<file path="config.mk">
export PLATFORM = asap7
export DESIGN_NAME = hazard_ctrl_flat
export DESIGN_NICKNAME = d
export VERILOG_FILES = /design/src/rtl/hazard_ctrl_if.sv /design/src/rtl/hazard_ctrl.sv /design/src/flat_wrapper.sv
export SDC_FILE = /design/constraint.sdc
export NUM_CORES = 1
export LEC_CHECK = 0
export BUFFER_PORTS_ARGS = -buffer_cell BUFx2_ASAP7_75t_R
export CORE_MARGIN = 2.5
export CORE_UTILIZATION = 48
export CORNER = WC
export DETAILED_ROUTE_END_ITERATION = 8
export PLACE_DENSITY = 0.94
export SYNTH_ARGS = -nofsm -noshare
export SYNTH_HDL_FRONTEND = slang
export SYNTH_SLANG_ARGS = --single-unit
</file>
<file path="constraint.sdc">
# times in ps, capacitances in fF
create_clock -name clk -period 670 [get_ports clk]
set_input_delay 167.5 -clock clk [delete_from_list [all_inputs] [get_ports clk]]
set_output_delay 167.5 -clock clk [all_outputs]
set_load 10 [all_outputs]
</file>
<file path="src/rtl/hazard_ctrl_if.sv">
// hazard_ctrl_if
// Bundles every pipeline-facing signal of the hazard/control unit.
//   master : pipeline side. Drives the decode/execute/forwarding/redirect/halt/irq
//            inputs and receives the forwarded operands and the control strobes.
//   slave  : hazard_ctrl side, the mirror image of master.
// Signal groups:
//   dec_*          source indices and use flags of the instruction in DEC
//   ex_*           destination, load flag, source indices and D/X operand values in EX
//   fwd_*          per-stage forwarding candidates, packed with stage i at [i*W +: W]
//   br_taken, halt_req, irq
//                  redirect, halt and interrupt requests
//   ex_a_out, ex_b_out
//                  forwarded operands delivered to the ALU
//   stall_fd, bubble_dx, flush_fd, flush_dx, irq_ack, halted
//                  pipeline control strobes and status
interface hazard_ctrl_if #(
  parameter int DATA_W  = 32,
  parameter int REG_AW  = 3,
  parameter int NUM_FWD = 2
);
  logic [REG_AW-1:0]         dec_rs_a;
  logic [REG_AW-1:0]         dec_rs_b;
  logic                      dec_use_a;
  logic                      dec_use_b;
  logic [REG_AW-1:0]         ex_rd;
  logic                      ex_mem_read;
  logic [REG_AW-1:0]         ex_rs_a;
  logic [REG_AW-1:0]         ex_rs_b;
  logic [DATA_W-1:0]         ex_a_in;
  logic [DATA_W-1:0]         ex_b_in;
  logic [NUM_FWD*REG_AW-1:0] fwd_rd;
  logic [NUM_FWD-1:0]        fwd_wr_en;
  logic [NUM_FWD-1:0]        fwd_valid;
  logic [NUM_FWD*DATA_W-1:0] fwd_data;
  logic                      br_taken;
  logic                      halt_req;
  logic                      irq;
  logic [DATA_W-1:0]         ex_a_out;
  logic [DATA_W-1:0]         ex_b_out;
  logic                      stall_fd;
  logic                      bubble_dx;
  logic                      flush_fd;
  logic                      flush_dx;
  logic                      irq_ack;
  logic                      halted;

  modport master (
    output dec_rs_a, dec_rs_b, dec_use_a, dec_use_b,
    output ex_rd, ex_mem_read, ex_rs_a, ex_rs_b, ex_a_in, ex_b_in,
    output fwd_rd, fwd_wr_en, fwd_valid, fwd_data,
    output br_taken, halt_req, irq,
    input  ex_a_out, ex_b_out,
    input  stall_fd, bubble_dx, flush_fd, flush_dx, irq_ack, halted
  );

  modport slave (
    input  dec_rs_a, dec_rs_b, dec_use_a, dec_use_b,
    input  ex_rd, ex_mem_read, ex_rs_a, ex_rs_b, ex_a_in, ex_b_in,
    input  fwd_rd, fwd_wr_en, fwd_valid, fwd_data,
    input  br_taken, halt_req, irq,
    output ex_a_out, ex_b_out,
    output stall_fd, bubble_dx, flush_fd, flush_dx, irq_ack, halted
  );
endinterface

</file>
<file path="src/rtl/hazard_ctrl.sv">
// hazard_ctrl
// Hazard and control unit for the 5-stage core. It handles the following:
//   - operand forwarding from NUM_FWD later stages into EX, where stage 0 is the nearest;
//   - load-use stalls that last LD_LAT cycles;
//   - F/D and D/X flushes on a branch or jump;
//   - interrupt entry on an edge, acknowledged with a one-cycle irq_ack;
//   - a halt drain of DRAIN_CYC cycles, followed by a sticky HALTED state.
// Ports:
//   clk  : rising-edge clock
//   rst  : synchronous, active-high reset
//   bus  : hazard_ctrl_if.slave (pipeline-facing signals, see the interface header)
// All control outputs are combinational decodes of the current state and inputs.
module hazard_ctrl #(
  parameter int DATA_W    = 32,
  parameter int REG_AW    = 3,
  parameter int NUM_FWD   = 2,
  parameter int LD_LAT    = 1,
  parameter int DRAIN_CYC = 3
) (
  input logic          clk,
  input logic          rst,
  hazard_ctrl_if.slave bus
);

  typedef enum logic [1:0] {RUN, LDSTALL, DRAIN, HALTED} state_t;

  // The counter holds the number of further cycles left in LDSTALL/DRAIN after the current one.
  localparam logic [3:0] LD_CNT    = (LD_LAT > 1) ? 4'(LD_LAT - 2) : 4'd0;
  localparam logic [3:0] DRAIN_CNT = 4'(DRAIN_CYC - 1);

  state_t     state;
  state_t     next_state;
  logic [3:0] cnt;
  logic [3:0] next_cnt;
  logic       irq_sync;
  logic       irq_sync_q;
  logic       irq_pend;
  logic       load_use;
  logic       stall;
  logic       bubble;
  logic       fl_fd;
  logic       fl_dx;
  logic       ack;
  logic       halt_st;

  // Forwarding. The loop walks from the oldest stage to the nearest stage, so the
  // lowest-index match is written last and wins. A load result that is not yet
  // final is skipped.
  always_comb begin
    bus.ex_a_out = bus.ex_a_in;
    bus.ex_b_out = bus.ex_b_in;
    for (int i = NUM_FWD - 1; i >= 0; i--) begin
      if (bus.fwd_wr_en[i] && bus.fwd_valid[i] &&
          bus.fwd_rd[i*REG_AW +: REG_AW] == bus.ex_rs_a)
        bus.ex_a_out = bus.fwd_data[i*DATA_W +: DATA_W];
      if (bus.fwd_wr_en[i] && bus.fwd_valid[i] &&
          bus.fwd_rd[i*REG_AW +: REG_AW] == bus.ex_rs_b)
        bus.ex_b_out = bus.fwd_data[i*DATA_W +: DATA_W];
    end
  end

  assign load_use = bus.ex_mem_read &
                    ((bus.dec_use_a & (bus.ex_rd == bus.dec_rs_a)) |
                     (bus.dec_use_b & (bus.ex_rd == bus.dec_rs_b)));

  // Control decode and next state. Only one event is honoured per cycle, in the
  // order halt, branch, load-use, interrupt.
  always_comb begin
    next_state = state;
    next_cnt   = cnt;
    stall      = 1'b0;
    bubble     = 1'b0;
    fl_fd      = 1'b0;
    fl_dx      = 1'b0;
    ack        = 1'b0;
    halt_st    = 1'b0;
    if (rst) begin
      fl_fd = 1'b1;
      fl_dx = 1'b1;
    end else begin
      case (state)
        RUN, LDSTALL: begin
          if (bus.halt_req) begin
            fl_fd      = 1'b1;
            fl_dx      = 1'b1;
            next_state = DRAIN;
            next_cnt   = DRAIN_CNT;
          end else if (bus.br_taken) begin
            fl_fd      = 1'b1;
            fl_dx      = 1'b1;
            next_state = RUN;
          end else if (state == LDSTALL) begin
            stall    = 1'b1;
            bubble   = 1'b1;
            next_cnt = cnt - 4'd1;
            if (cnt == 4'd0)
              next_state = RUN;
          end else if (load_use) begin
            stall  = 1'b1;
            bubble = 1'b1;
            if (LD_LAT > 1) begin
              next_state = LDSTALL;
              next_cnt   = LD_CNT;
            end
          end else if (irq_pend) begin
            ack   = 1'b1;
            fl_fd = 1'b1;
          end
        end
        DRAIN: begin
          fl_fd    = 1'b1;
          fl_dx    = 1'b1;
          stall    = 1'b1;
          next_cnt = cnt - 4'd1;
          if (cnt == 4'd0)
            next_state = HALTED;
        end
        default: begin
          halt_st = 1'b1;
          stall   = 1'b1;
          fl_fd   = 1'b1;
          fl_dx   = 1'b1;
        end
      endcase
    end
  end

  assign bus.stall_fd  = stall;
  assign bus.bubble_dx = bubble;
  assign bus.flush_fd  = fl_fd;
  assign bus.flush_dx  = fl_dx;
  assign bus.irq_ack   = ack;
  assign bus.halted    = halt_st;

  // State register and interrupt edge capture. An edge is taken from irq_sync
  // rising, and it is dropped once the core has begun to drain. A new edge that
  // arrives in the same cycle as an ack leaves the interrupt pending.
  always_ff @(posedge clk) begin
    if (rst) begin
      state      <= RUN;
      cnt        <= 4'd0;
      irq_sync   <= 1'b0;
      irq_sync_q <= 1'b0;
      irq_pend   <= 1'b0;
    end else begin
      state      <= next_state;
      cnt        <= next_cnt;
      irq_sync   <= bus.irq;
      irq_sync_q <= irq_sync;
      irq_pend   <= (irq_sync & ~irq_sync_q & ((state == RUN) | (state == LDSTALL))) |
                    (irq_pend & ~ack);
    end
  end

endmodule

</file>
<file path="src/flat_wrapper.sv">
// flat-port wrapper written by rule: the top's interface ports become plain ports
module hazard_ctrl_flat 
#(
  parameter int DATA_W    = 32,
  parameter int REG_AW    = 3,
  parameter int NUM_FWD   = 2,
  parameter int LD_LAT    = 1,
  parameter int DRAIN_CYC = 3
)
  (clk, rst, bus_dec_rs_a, bus_dec_rs_b, bus_dec_use_a, bus_dec_use_b, bus_ex_rd, bus_ex_mem_read, bus_ex_rs_a, bus_ex_rs_b, bus_ex_a_in, bus_ex_b_in, bus_fwd_rd, bus_fwd_wr_en, bus_fwd_valid, bus_fwd_data, bus_br_taken, bus_halt_req, bus_irq, bus_ex_a_out, bus_ex_b_out, bus_stall_fd, bus_bubble_dx, bus_flush_fd, bus_flush_dx, bus_irq_ack, bus_halted);
  hazard_ctrl_if #(.DATA_W(DATA_W), .REG_AW(REG_AW), .NUM_FWD(NUM_FWD)) bus_i ();
  input logic clk;
  input logic rst;
  input wire logic [$bits(bus_i.dec_rs_a)-1:0] bus_dec_rs_a;
  input wire logic [$bits(bus_i.dec_rs_b)-1:0] bus_dec_rs_b;
  input wire logic [$bits(bus_i.dec_use_a)-1:0] bus_dec_use_a;
  input wire logic [$bits(bus_i.dec_use_b)-1:0] bus_dec_use_b;
  input wire logic [$bits(bus_i.ex_rd)-1:0] bus_ex_rd;
  input wire logic [$bits(bus_i.ex_mem_read)-1:0] bus_ex_mem_read;
  input wire logic [$bits(bus_i.ex_rs_a)-1:0] bus_ex_rs_a;
  input wire logic [$bits(bus_i.ex_rs_b)-1:0] bus_ex_rs_b;
  input wire logic [$bits(bus_i.ex_a_in)-1:0] bus_ex_a_in;
  input wire logic [$bits(bus_i.ex_b_in)-1:0] bus_ex_b_in;
  input wire logic [$bits(bus_i.fwd_rd)-1:0] bus_fwd_rd;
  input wire logic [$bits(bus_i.fwd_wr_en)-1:0] bus_fwd_wr_en;
  input wire logic [$bits(bus_i.fwd_valid)-1:0] bus_fwd_valid;
  input wire logic [$bits(bus_i.fwd_data)-1:0] bus_fwd_data;
  input wire logic [$bits(bus_i.br_taken)-1:0] bus_br_taken;
  input wire logic [$bits(bus_i.halt_req)-1:0] bus_halt_req;
  input wire logic [$bits(bus_i.irq)-1:0] bus_irq;
  output wire logic [$bits(bus_i.ex_a_out)-1:0] bus_ex_a_out;
  output wire logic [$bits(bus_i.ex_b_out)-1:0] bus_ex_b_out;
  output wire logic [$bits(bus_i.stall_fd)-1:0] bus_stall_fd;
  output wire logic [$bits(bus_i.bubble_dx)-1:0] bus_bubble_dx;
  output wire logic [$bits(bus_i.flush_fd)-1:0] bus_flush_fd;
  output wire logic [$bits(bus_i.flush_dx)-1:0] bus_flush_dx;
  output wire logic [$bits(bus_i.irq_ack)-1:0] bus_irq_ack;
  output wire logic [$bits(bus_i.halted)-1:0] bus_halted;
  assign bus_i.dec_rs_a = bus_dec_rs_a;
  assign bus_i.dec_rs_b = bus_dec_rs_b;
  assign bus_i.dec_use_a = bus_dec_use_a;
  assign bus_i.dec_use_b = bus_dec_use_b;
  assign bus_i.ex_rd = bus_ex_rd;
  assign bus_i.ex_mem_read = bus_ex_mem_read;
  assign bus_i.ex_rs_a = bus_ex_rs_a;
  assign bus_i.ex_rs_b = bus_ex_rs_b;
  assign bus_i.ex_a_in = bus_ex_a_in;
  assign bus_i.ex_b_in = bus_ex_b_in;
  assign bus_i.fwd_rd = bus_fwd_rd;
  assign bus_i.fwd_wr_en = bus_fwd_wr_en;
  assign bus_i.fwd_valid = bus_fwd_valid;
  assign bus_i.fwd_data = bus_fwd_data;
  assign bus_i.br_taken = bus_br_taken;
  assign bus_i.halt_req = bus_halt_req;
  assign bus_i.irq = bus_irq;
  assign bus_ex_a_out = bus_i.ex_a_out;
  assign bus_ex_b_out = bus_i.ex_b_out;
  assign bus_stall_fd = bus_i.stall_fd;
  assign bus_bubble_dx = bus_i.bubble_dx;
  assign bus_flush_fd = bus_i.flush_fd;
  assign bus_flush_dx = bus_i.flush_dx;
  assign bus_irq_ack = bus_i.irq_ack;
  assign bus_halted = bus_i.halted;
  hazard_ctrl #(.DATA_W(DATA_W), .REG_AW(REG_AW), .NUM_FWD(NUM_FWD), .LD_LAT(LD_LAT), .DRAIN_CYC(DRAIN_CYC)) u_core (.clk(clk), .rst(rst), .bus(bus_i));
endmodule
</file>
==> flow_summary.toml, run 1 <==
[floorplan]
fp-row-count = 34
core_area_sq_um = 86.26
die_area_sq_um = 209.1
die_w_microns = 14.46
die_y_microns = 14.46
start_util_pct = 49.83
io_pins = 231

[worst_setup_path]
crit_top_cell = "BUFx2"
reg2reg_depth = 4
cp.buffers_inverters = 3
startpoint_type = "input pin"
critical_path.max_fanout = 11
end_kind = "output port"
cp_data_required_time_ps = 502
cpMaxStageDelayCell = "OR4x2"
cp_data_arrival_time_ps = 499
cp_top_family = "buffers and inverters"
crit_type = "input pin to output port"
r2r_setup_slack_ps = 321
max_stage_delay_ps = 77
path_cells = "BUFx2 -> XOR2x1 -> OR4x2 -> BUFx3 -> AO21x1 -> AO21x2 -> BUFx2"
worstSetupPathDepth = 7

[yosys]
synth_seq_cells = 9
syn-mean-instance-area_sq_um = 0.1051
async_reset_ff_share_pct = 0
synth.cell_area_sq_um = 42.98
syn_inst = 409
synth-main-ff-cell = "DFFHQNx1"
ys_warn_count = 1
ys_top_cells_by_count = "76 x AO21x1, 70 x AND2x2, 64 x AND5x1, 60 x AO21x2, 41 x BUFx2"
synth_area_leaders = "AND5x1 17%, AO21x1 15%, AND2x2 14%, AO21x2 14%, XNOR2x2 7.1%"
ys_seq_area_share_pct = 6.106
netlist.top_cell.by_area = "AND5x1"
syn-num-nets = 570
netlist.area_leader.share_pct = 17.37
yosysUniqueCellTypes = 31
yosysMostFrequentCell = "AO21x1"

[cts]
cts_max_path_buffers = 2
clockRootBuffer = "BUFx2"
cts_made_buffers = 3
insertion_delay_ps = 59
hold_buffers = 0
h-tree-depth = 1
cts_tree = "built"
cts.reportedPaths.clkPinSlew_ps = 30
clkSinkCount = 9

[timing]
fin_tns_setup_ps = 0
hold_viol = 0
rsz0062_at_grt = "no"
fmax_ghz = 1.500
relSlewSlack_pct = 50.28
setup_violations = 0
drv_slew = 0
fin_crit_ps = 666.8
worstMarginPinSlew_ps = 159.1
whs_ps = 82.94
finClkSkew_ps = 3.190
min_period_over_period_pct = 99.53

[finish]
drive_gt1_share_pct = 68.98
fillers = 466
nNetsFinal = 781
seq_area_sq_um = 2.624
syn_to_final_growth_pct = 42.10
diodes = 0
multi_input_area_sq_um = 35.97

[grt]
overflow = 0
grt_pass1_wl_microns = 2833
grt_pass1_vias = 5049
grt_max_degree = 41
grt.total_usage_pct = 10.67

[detailed_routing]
drt_iter0_markers = 183
ant_nets = 0
via_per_inst = 7.834
num_vias = 5382
firstDrtPassIters = 4
routedWlPerCell_microns = 2.921
drt_wl_total_microns = 2007
drc = 0

[power]
irDropWorstVdd_uv = 893.2
leakagePower_nw = 818.9
powerDensity_nw_per_um2 = 2123

[place]
hpwl_microns = 1698
portBuffers = 230
place.gp.congestion = 0.6366

[status]
outcome = "finished clean"

[worst_hold_path]
hold_class = "register to register"
worstHoldPathCells = 1

[run]
cap_violations = 0
==> registers in the layout, indices dropped and copies added, names as in the netlist <==
register,count
u_core.irq_sync_q,1
u_core.irq_pend,1
u_core.irq_sync,1
u_core.cnt,4
u_core.state,2
==> cell usage in the layout (no fill, tap or decap) <==
master,n
OR3x1,4
BUFx6f,9
AND3x1,4
AOI211x1,1
XNOR2x2,19
AOI21x1,2
OR2x2,2
XOR2x1,1
NAND2x1,8
OA22x2,1
AND5x2,2
NAND3x1,2
AND2x2,70
BUFx2,214
BUFx5,3
NOR2x1,2
NOR3x1,1
DFFHQNx1,9
BUFx3,32
OA21x2,5
AO221x1,2
INVx1,10
OAI22x1,1
XOR2x2,6
OR4x2,2
OA221x2,1
AND5x1,64
AO21x2,60
AO21x1,76
AND4x1,4
OA211x2,1
OAI21x1,1
==> logic make-up after synthesis <==
logic type	after synthesis	share of synthesized area (%)
AOI/OAI and AO/OA	151	34.29
xor gates and xnor gates	26	9.735
buffers and inverters	58	10.21
DFF	9	6.106
and+or+nand+nor	165	39.65
==> power by group <==
| part | leakage (nW) | internal, W | switching (W) |
|---|---|---|---|
| registers | 25.0 | 0.0000139 | 0.00000153 |
| clock network | 3.77 | 0.00000469 | 0.00000489 |
| logic | 790 | 0.0000424 | 0.0000615 |
==> routing by layer <==
| layer | track usage [%] | wire length, microns |
|---|---|---|
| M2 | 17.58 | 500 |
| M3 | 18.78 | 828 |
| M4 | 8.642 | 406 |
| M5 | 8.286 | 271 |
| M6 | 0 | 0 |
| M7 | 0 | 0 |
==> metrics by stage <==
stage	instance area [sq um]	std cells	total power, W	setup WS (ps)	util, %
finish	61.08	687	0.0001297	3.172	70.81
floorplan	42.98	409	0.00008950	75.98	-
detailed placement	60.48	683	0.0001188	4.084	70.11
CTS	60.77	687	0.0001279	4.167	70.45
global route	61.08	687	0.0001329	0.2719	70.81
global placement	60.48	683	0.0001174	10.67	70.11
==> path summary, 6_finish.rpt <==
kind / startpoint / endpoint
max: bus_fwd_rd[4] / bus_ex_a_out[20]
min: u_core.irq_sync / u_core.irq_sync_q
max reg2reg: u_core.state[0] / u_core.cnt[3]
min reg2reg: u_core.irq_sync / u_core.irq_sync_q
==> final cells by class <==
cell class / count / share of cell area, %
Clock buffer: 4 / 0.4774
Inverter: 10 / 0.7162
Multi-Input combinational cell: 342 / 58.89
Sequential cell: 9 / 4.297
Tap cell: 68 / 3.247
Timing Repair Buffer: 254 / 32.37
==> timing repair <==
item | in CTS | in global routing
endpoints found under the setup margin | 0 | 21
setup buffers | 0 | 0
gates resized for setup | 0 | 21
No activity file was read; power rests on OpenSTA's default activity.
==> run 2: changes to the inputs <==
--- a/config.mk
+++ b/config.mk
@@ -11,6 +11,8 @@
 export CORNER = WC
 export DETAILED_ROUTE_END_ITERATION = 8
 export PLACE_DENSITY = 0.94
+export RECOVER_POWER = 100
+export REMOVE_ABC_BUFFERS = 1
 export SYNTH_ARGS = -nofsm -noshare
 export SYNTH_HDL_FRONTEND = slang
 export SYNTH_SLANG_ARGS = --single-unit
==> run 2 against run 1 <==
Routed wire length decreased by 2.6%. Critical path depth unchanged. Global-route usage decreased by 0.16 points. Fmax about the same. Clock skew increased by 0.91 ps. Power increased by 2.2%. Critical endpoint is now bus_ex_b_out[20]. Cell count increased by 0.15%. Clock power increased by 38%. Sequential cell count unchanged.
==> flow_summary.toml, run 2 (synthesized netlist as in run 1, its figures left out) <==
[status]
outcome = "finished clean"

[grt]
grt_max_degree = 36
overflow = 0
grt_pass1_vias = 5150
grt_pass1_wl_microns = 2813
grt.total_usage_pct = 10.50

[worst_setup_path]
cp_data_required_time_ps = 502
cp.buffers_inverters = 3
cp_top_family = "buffers and inverters"
cpMaxStageDelayCell = "OR4x2"
end_kind = "output port"
path_cells = "BUFx2 -> XOR2x2 -> OR4x2 -> BUFx6f -> AO21x1 -> AO21x2 -> BUFx2"
cp_data_arrival_time_ps = 499
max_stage_delay_ps = 74
critical_path.max_fanout = 18
timing.critical_path.from = "bus_fwd_rd[4]"
crit_top_cell = "BUFx2"
crit_type = "input pin to output port"
startpoint_type = "input pin"
r2r-start = "u_core.state[0]"

[place]
place.gp.congestion = 0.6015
placed_cell_area_sq_um = 60.71
hpwl_microns = 1650
portBuffers = 230

[timing]
finClkSkew_ps = 4.096
hold_viol = 0
fin_crit_ps = 666.3
min_period_over_period_pct = 99.45
relSlewSlack_pct = 53.93
worstMarginPinSlew_ps = 147.4
fin_tns_setup_ps = 0
rsz0062_at_grt = "no"
drv_slew = 0
fmax_ghz = 1.501
setup_violations = 0

[floorplan]
die_y_microns = 14.46
start_util_pct = 49.83
io_pins = 231
core_area_sq_um = 86.26
die_w_microns = 14.46
fp-row-count = 34
die_area_sq_um = 209.1

[finish]
diodes = 0
layout_commonest_cell = "BUFx2"
fin_area_sq_um = 61.18
syn_to_final_growth_pct = 42.33
nNetsFinal = 782
reg_top3 = "u_core.cnt x4, u_core.state x2"
layout_common_cells = "231 x BUFx2, 76 x AO21x1, 70 x AND2x2"
drive_gt1_share_pct = 69.03
largest_register_ffs = 4
top_register = "u_core.cnt"

[power]
switching_share_pct = 50.91
clkPwrFrac_pct = 9.9
internal_power_w = 0.00006425
power_frac_comb_pct = 78.5
leakagePower_nw = 818.4
powerDensity_nw_per_um2 = 2167
p_sw_w = 0.00006747
seqPwrFrac_pct = 11.6
irDropWorstVdd_uv = 950.7

[detailed_routing]
m3_length_microns = 837
drc = 0
routedWlPerCell_microns = 2.842
num_vias = 5326
ant_nets = 0
firstDrtPassIters = 4
drt_iter0_markers = 196
drt_wl_total_microns = 1955
wl_m2_microns = 460
via_per_inst = 7.741
wl_m4_microns = 445

[run]
cap_violations = 0

[worst_hold_path]
hold_start = "u_core.irq_sync"
hold_class = "register to register"

[cts]
clockRootBuffer = "BUFx2"
cts_made_buffers = 3
cts_resized = 0
clkSinkCount = 9
insertion_delay_ps = 59
cts_setup_buffers = 0
hold_buffers = 0
cts_tree = "built"
cts.reportedPaths.clkPinSlew_ps = 31
cts_max_path_buffers = 2
h-tree-depth = 1
## run 2: cell count changes in the layout (fill, tap and decap cells not counted), sizes merged
cell,before,now
BUF,258,259
## run 2: final timing paths
path              cells after the start                 to  slack [ps]
hold reg to reg                       1  u_core.irq_sync_q          80
setup reg to reg                      4      u_core.cnt[3]         333
setup / recovery                      7   bus_ex_b_out[20]           4
hold / removal                        1  u_core.irq_sync_q          80
## run 2: final cells by class
type / instances / area (sq um)
multi-input combinational: 342 / 35.97
tap: 68 / 1.983
fill: 428 / 25.08
sequential: 9 / 2.624
timing repair buffer: 255 / 19.74
inverter: 10 / 0.4374
clock buffer: 4 / 0.4228
## run 2: worst reg2reg max path: stages, from the launching register on
cell	delay, ps
DFFHQNx1	139
NOR2x1	66
AO21x1	45
AO221x1	51
AOI21x1	19
## run 2: layer usage
metal	GRT usage [%]	part of all wire, %	vias up
M3	20.11	43	615
M2	15.43	24	2590
M7	0	0	-
M4	10.72	23	151
M6	0	0	0
M5	5.924	11	0
M1	-	-	1970
## run 2: metrics by stage
stage	power (W)	setup WS, ps	cells	utilization, %	hold WS [ps]
floorplan	0.00008472	12.60	361	-	76.54
global placement	0.0001177	10.75	684	70.39	79.27
detailed placement	0.0001192	7.493	684	70.39	80.25
CTS	0.0001321	7.164	688	70.88	80.25
global route	0.0001359	0.08477	688	70.93	82.92
finish	0.0001325	3.684	688	70.93	79.83
## run 2: power groups by stage
stage                     Sequential [W]  Combinational [W]  Clock [W]
after floorplan                0.0000159          0.0000688          0
after global placement         0.0000157           0.000102          0
after detailed placement       0.0000158           0.000103          0
after CTS                      0.0000153           0.000104  0.0000131
after global routing           0.0000155           0.000107  0.0000136
final                          0.0000154           0.000104  0.0000132
==> run 3: changes to the inputs <==
--- a/config.mk
+++ b/config.mk
@@ -5,12 +5,13 @@
 export SDC_FILE = /design/constraint.sdc
 export NUM_CORES = 1
 export LEC_CHECK = 0
+export ABC_AREA = 1
 export BUFFER_PORTS_ARGS = -buffer_cell BUFx2_ASAP7_75t_R
 export CORE_MARGIN = 2.5
-export CORE_UTILIZATION = 48
+export CORE_UTILIZATION = 41
 export CORNER = WC
 export DETAILED_ROUTE_END_ITERATION = 8
-export PLACE_DENSITY = 0.94
+export PLACE_DENSITY = 0.85
 export RECOVER_POWER = 100
 export REMOVE_ABC_BUFFERS = 1
 export SYNTH_ARGS = -nofsm -noshare
==> constraint.sdc (replaced) <==
# times in ps, capacitances in fF
create_clock -name clk -period 540 [get_ports clk]
set_input_delay 135 -clock clk [delete_from_list [all_inputs] [get_ports clk]]
set_output_delay 135 -clock clk [all_outputs]
set_load 10 [all_outputs]
==> run 3 against run 2 <==
Synthesized cell count up 3.9%. Design area is 26% higher. Sequential cell count did not move. Highest routed layer unchanged. Largest cell class unchanged. Die area up 16%. Sequential power rose by 23%. Via count decreased by 8.3%. Count of clock-buffer cells in the layout is the same. Clock power down 14%. Core utilization increased by 0.97 points. The flow now finishes with violations (setup timing). Combinational power up 46%. Critical path depth increased by 3. Synthesized area grew 6.1%.
==> flow_summary.toml, run 3 <==
[yosys]
synth_seq_cells = 9
async_reset_ff_share_pct = 0
netlist.area_leader.share_pct = 17.90
yosysMostFrequentCell = "AOI21x1"
synth-main-ff-cell = "DFFHQNx1"
synth.cell_area_sq_um = 45.61
yosysUniqueCellTypes = 28
ys_top_cells_by_count = "70 x AOI21x1, 68 x OAI21x1, 50 x INVx1, 50 x NAND2x1, 40 x AO21x1"
netlist.top_cell.by_area = "AOI21x1"
syn_inst = 425
synth_area_leaders = "AOI21x1 18%, OAI21x1 17%, NAND2x2 10%, NAND2x1 9.6%, AO21x1 7.7%"
ys_seq_area_share_pct = 5.754
ys_warn_count = 1
syn-mean-instance-area_sq_um = 0.1073

[finish]
largest_register_ffs = 4
drive_gt1_share_pct = 58.26
diodes = 0
fin_area_sq_um = 77.27
nNetsFinal = 828
layout_common_cells = "158 x BUFx2, 73 x BUFx6f, 70 x AOI21x1"
layout_commonest_cell = "BUFx2"
reg_top3 = "u_core.cnt x4, u_core.state x2"
top_register = "u_core.cnt"
final-instance-count-excl-fill = 742
syn_to_final_growth_pct = 69.44

[worst_hold_path]
hold_class = "register to register"
worstHoldPathCells = 1

[power]
irDropWorstVdd_uv = 1197
clkPwrFrac_pct = 6.2
seqPwrFrac_pct = 10.3
switching_share_pct = 50.45
powerDensity_nw_per_um2 = 2363
power_frac_comb_pct = 83.4
internal_power_w = 0.00008928
p_sw_w = 0.00009212
leakagePower_nw = 1192

[worst_setup_path]
worstSetupPathDepth = 10
end_kind = "output port"
cp_data_arrival_time_ps = 436
r2r_setup_slack_ps = 186
cp_data_required_time_ps = 405
cp.buffers_inverters = 4
crit_type = "input pin to output port"
cpMaxStageDelayCell = "BUFx3"
startpoint_type = "input pin"
max_stage_delay_ps = 45
path_cells = "BUFx12f -> NAND2x2 -> AO21x1 -> AO21x1 -> NOR2x2 -> INVx5 -> BUFx3 -> NAND2x2 -> AOI21x1 -> BUFx4f"
critical_path.max_fanout = 7
cp_top_family = "buffers and inverters"
reg2reg_depth = 6

[cts]
cts_tree = "built"
h-tree-depth = 1
clkSinkCount = 9
hold_buffers = 0
cts.reportedPaths.clkPinSlew_ps = 28
insertion_delay_ps = 58
clockRootBuffer = "BUFx2"
cts_made_buffers = 3
cts_max_path_buffers = 2

[grt]
grt.total_usage_pct = 9.285
grt_max_degree = 25
grt_pass1_vias = 4837
overflow = 0
grt_pass1_wl_microns = 2843

[detailed_routing]
m3_length_microns = 874
num_vias = 4882
drt_iter0_markers = 92
wl_m4_microns = 241
via_per_inst = 6.580
firstDrtPassIters = 4
wl_m2_microns = 597
ant_nets = 0
routedWlPerCell_microns = 2.621
drc = 0
drt_wl_total_microns = 1945

[timing]
setup_ws_ps = -31.05
hold_viol = 0
min_period_over_period_pct = 105.7
rsz0062_at_grt = "yes"
fin_crit_ps = 571.0
drv_slew = 0
setup_violations = 55
worstMarginPinSlew_ps = 92.13
finClkSkew_ps = 3.216
relSlewSlack_pct = 71.21
fmax_ghz = 1.751

[place]
hpwl_microns = 1581
placed_cell_area_sq_um = 64.11
place.gp.congestion = 0.5516
portBuffers = 230
post-place-cells = 733

[floorplan]
io_pins = 231
fp-row-count = 38
core_area_sq_um = 107.5
die_y_microns = 15.55
start_util_pct = 42.43
die_w_microns = 15.55
die_area_sq_um = 241.7

[status]
outcome = "finished with violations"
violations = "setup timing"

[run]
cap_violations = 0
-- run 3: cell types whose count changed after synthesis, moves of 36 or more --
cell / previous run / this run
AND5x1: 64 / 1
AO21x1: 76 / 40
AO21x2: 60 / 0
AOI21x1: 2 / 70
INVx1: 10 / 50
NAND2x1: 8 / 50
OAI21x1: 1 / 68
-- run 3: logic make-up (layout without fill, tap and decap cells) --
logic type | Yosys count | after routing | synth area share (%)
xor gates and xnor gates | 15 | 15 | 5.371
buffers and inverters | 85 | 326 | 14.80
DFF | 9 | 9 | 5.754
AOI/OAI and AO/OA | 183 | 183 | 44.25
and+or+nand+nor | 133 | 133 | 29.83
-- run 3: per-stage QoR --
| stage | TNS, ps | power (W) | hold WS (ps) | utilization [%] | setup slack [ps] |
|---|---|---|---|---|---|
| floorplan | -19669 | 0.0001042 | 75.97 | - | -442.8 |
| global placement | -2894 | 0.0001438 | 78.81 | 59.64 | -50.84 |
| detailed placement | -3184 | 0.0001454 | 83.14 | 59.64 | -57.51 |
| CTS | -693.4 | 0.0001795 | 80.49 | 70.36 | -25.19 |
| global route | -1423 | 0.0001881 | 84.40 | 71.89 | -39.89 |
| finish | -948.5 | 0.0001826 | 79.04 | 71.89 | -31.05 |
-- run 3: per-layer routing --
layer | vias to the layer above | global-route usage, % | share of wire [%]
M6 | 0 | 0 | 0
M4 | 140 | 4.637 | 12
M7 | - | 0 | 0
M3 | 397 | 18.17 | 45
M5 | 0 | 5.960 | 12
M1 | 1858 | - | -
M2 | 2487 | 16.78 | 31
-- run 3: timing repair --
action	CTS	global route
resized for setup	292	42
setup buffers	2	1
setup endpoints to repair	66	67
pin swaps	19	18
cloned	3	0
endpoints found under the hold margin	0	0
-- run 3: final cells by class --
| class | count | area (sq um) |
|---|---|---|
| Clock buffer | 4 | 0.2916 |
| Fill cell | 435 | 30.21 |
| Inverter | 53 | 2.391 |
| Multi-Input combinational cell | 331 | 38.78 |
| Sequential cell | 9 | 2.624 |
| Tap cell | 76 | 2.216 |
| Timing Repair Buffer | 269 | 30.97 |
-- run 3: worst paths after layout --
| kind | from | end |
|---|---|---|
| worst max-delay path | bus_fwd_valid[1] | bus_ex_a_out[29] |
| worst max register to register | u_core.state[1] | u_core.cnt[0] |
| worst min-delay path | u_core.irq_sync | u_core.irq_sync_q |
| worst min register to register | u_core.irq_sync | u_core.irq_sync_q |
-- run 3: power groups by stage --
stage | sequential, W | combinational (W) | clock [W]
floorplan | 0.0000193 | 0.0000849 | 0
global placement | 0.0000193 | 0.000124 | 0
detailed placement | 0.0000194 | 0.000126 | 0
CTS | 0.0000189 | 0.000149 | 0.0000114
global route | 0.0000189 | 0.000157 | 0.0000121
finish | 0.0000189 | 0.000152 | 0.0000114
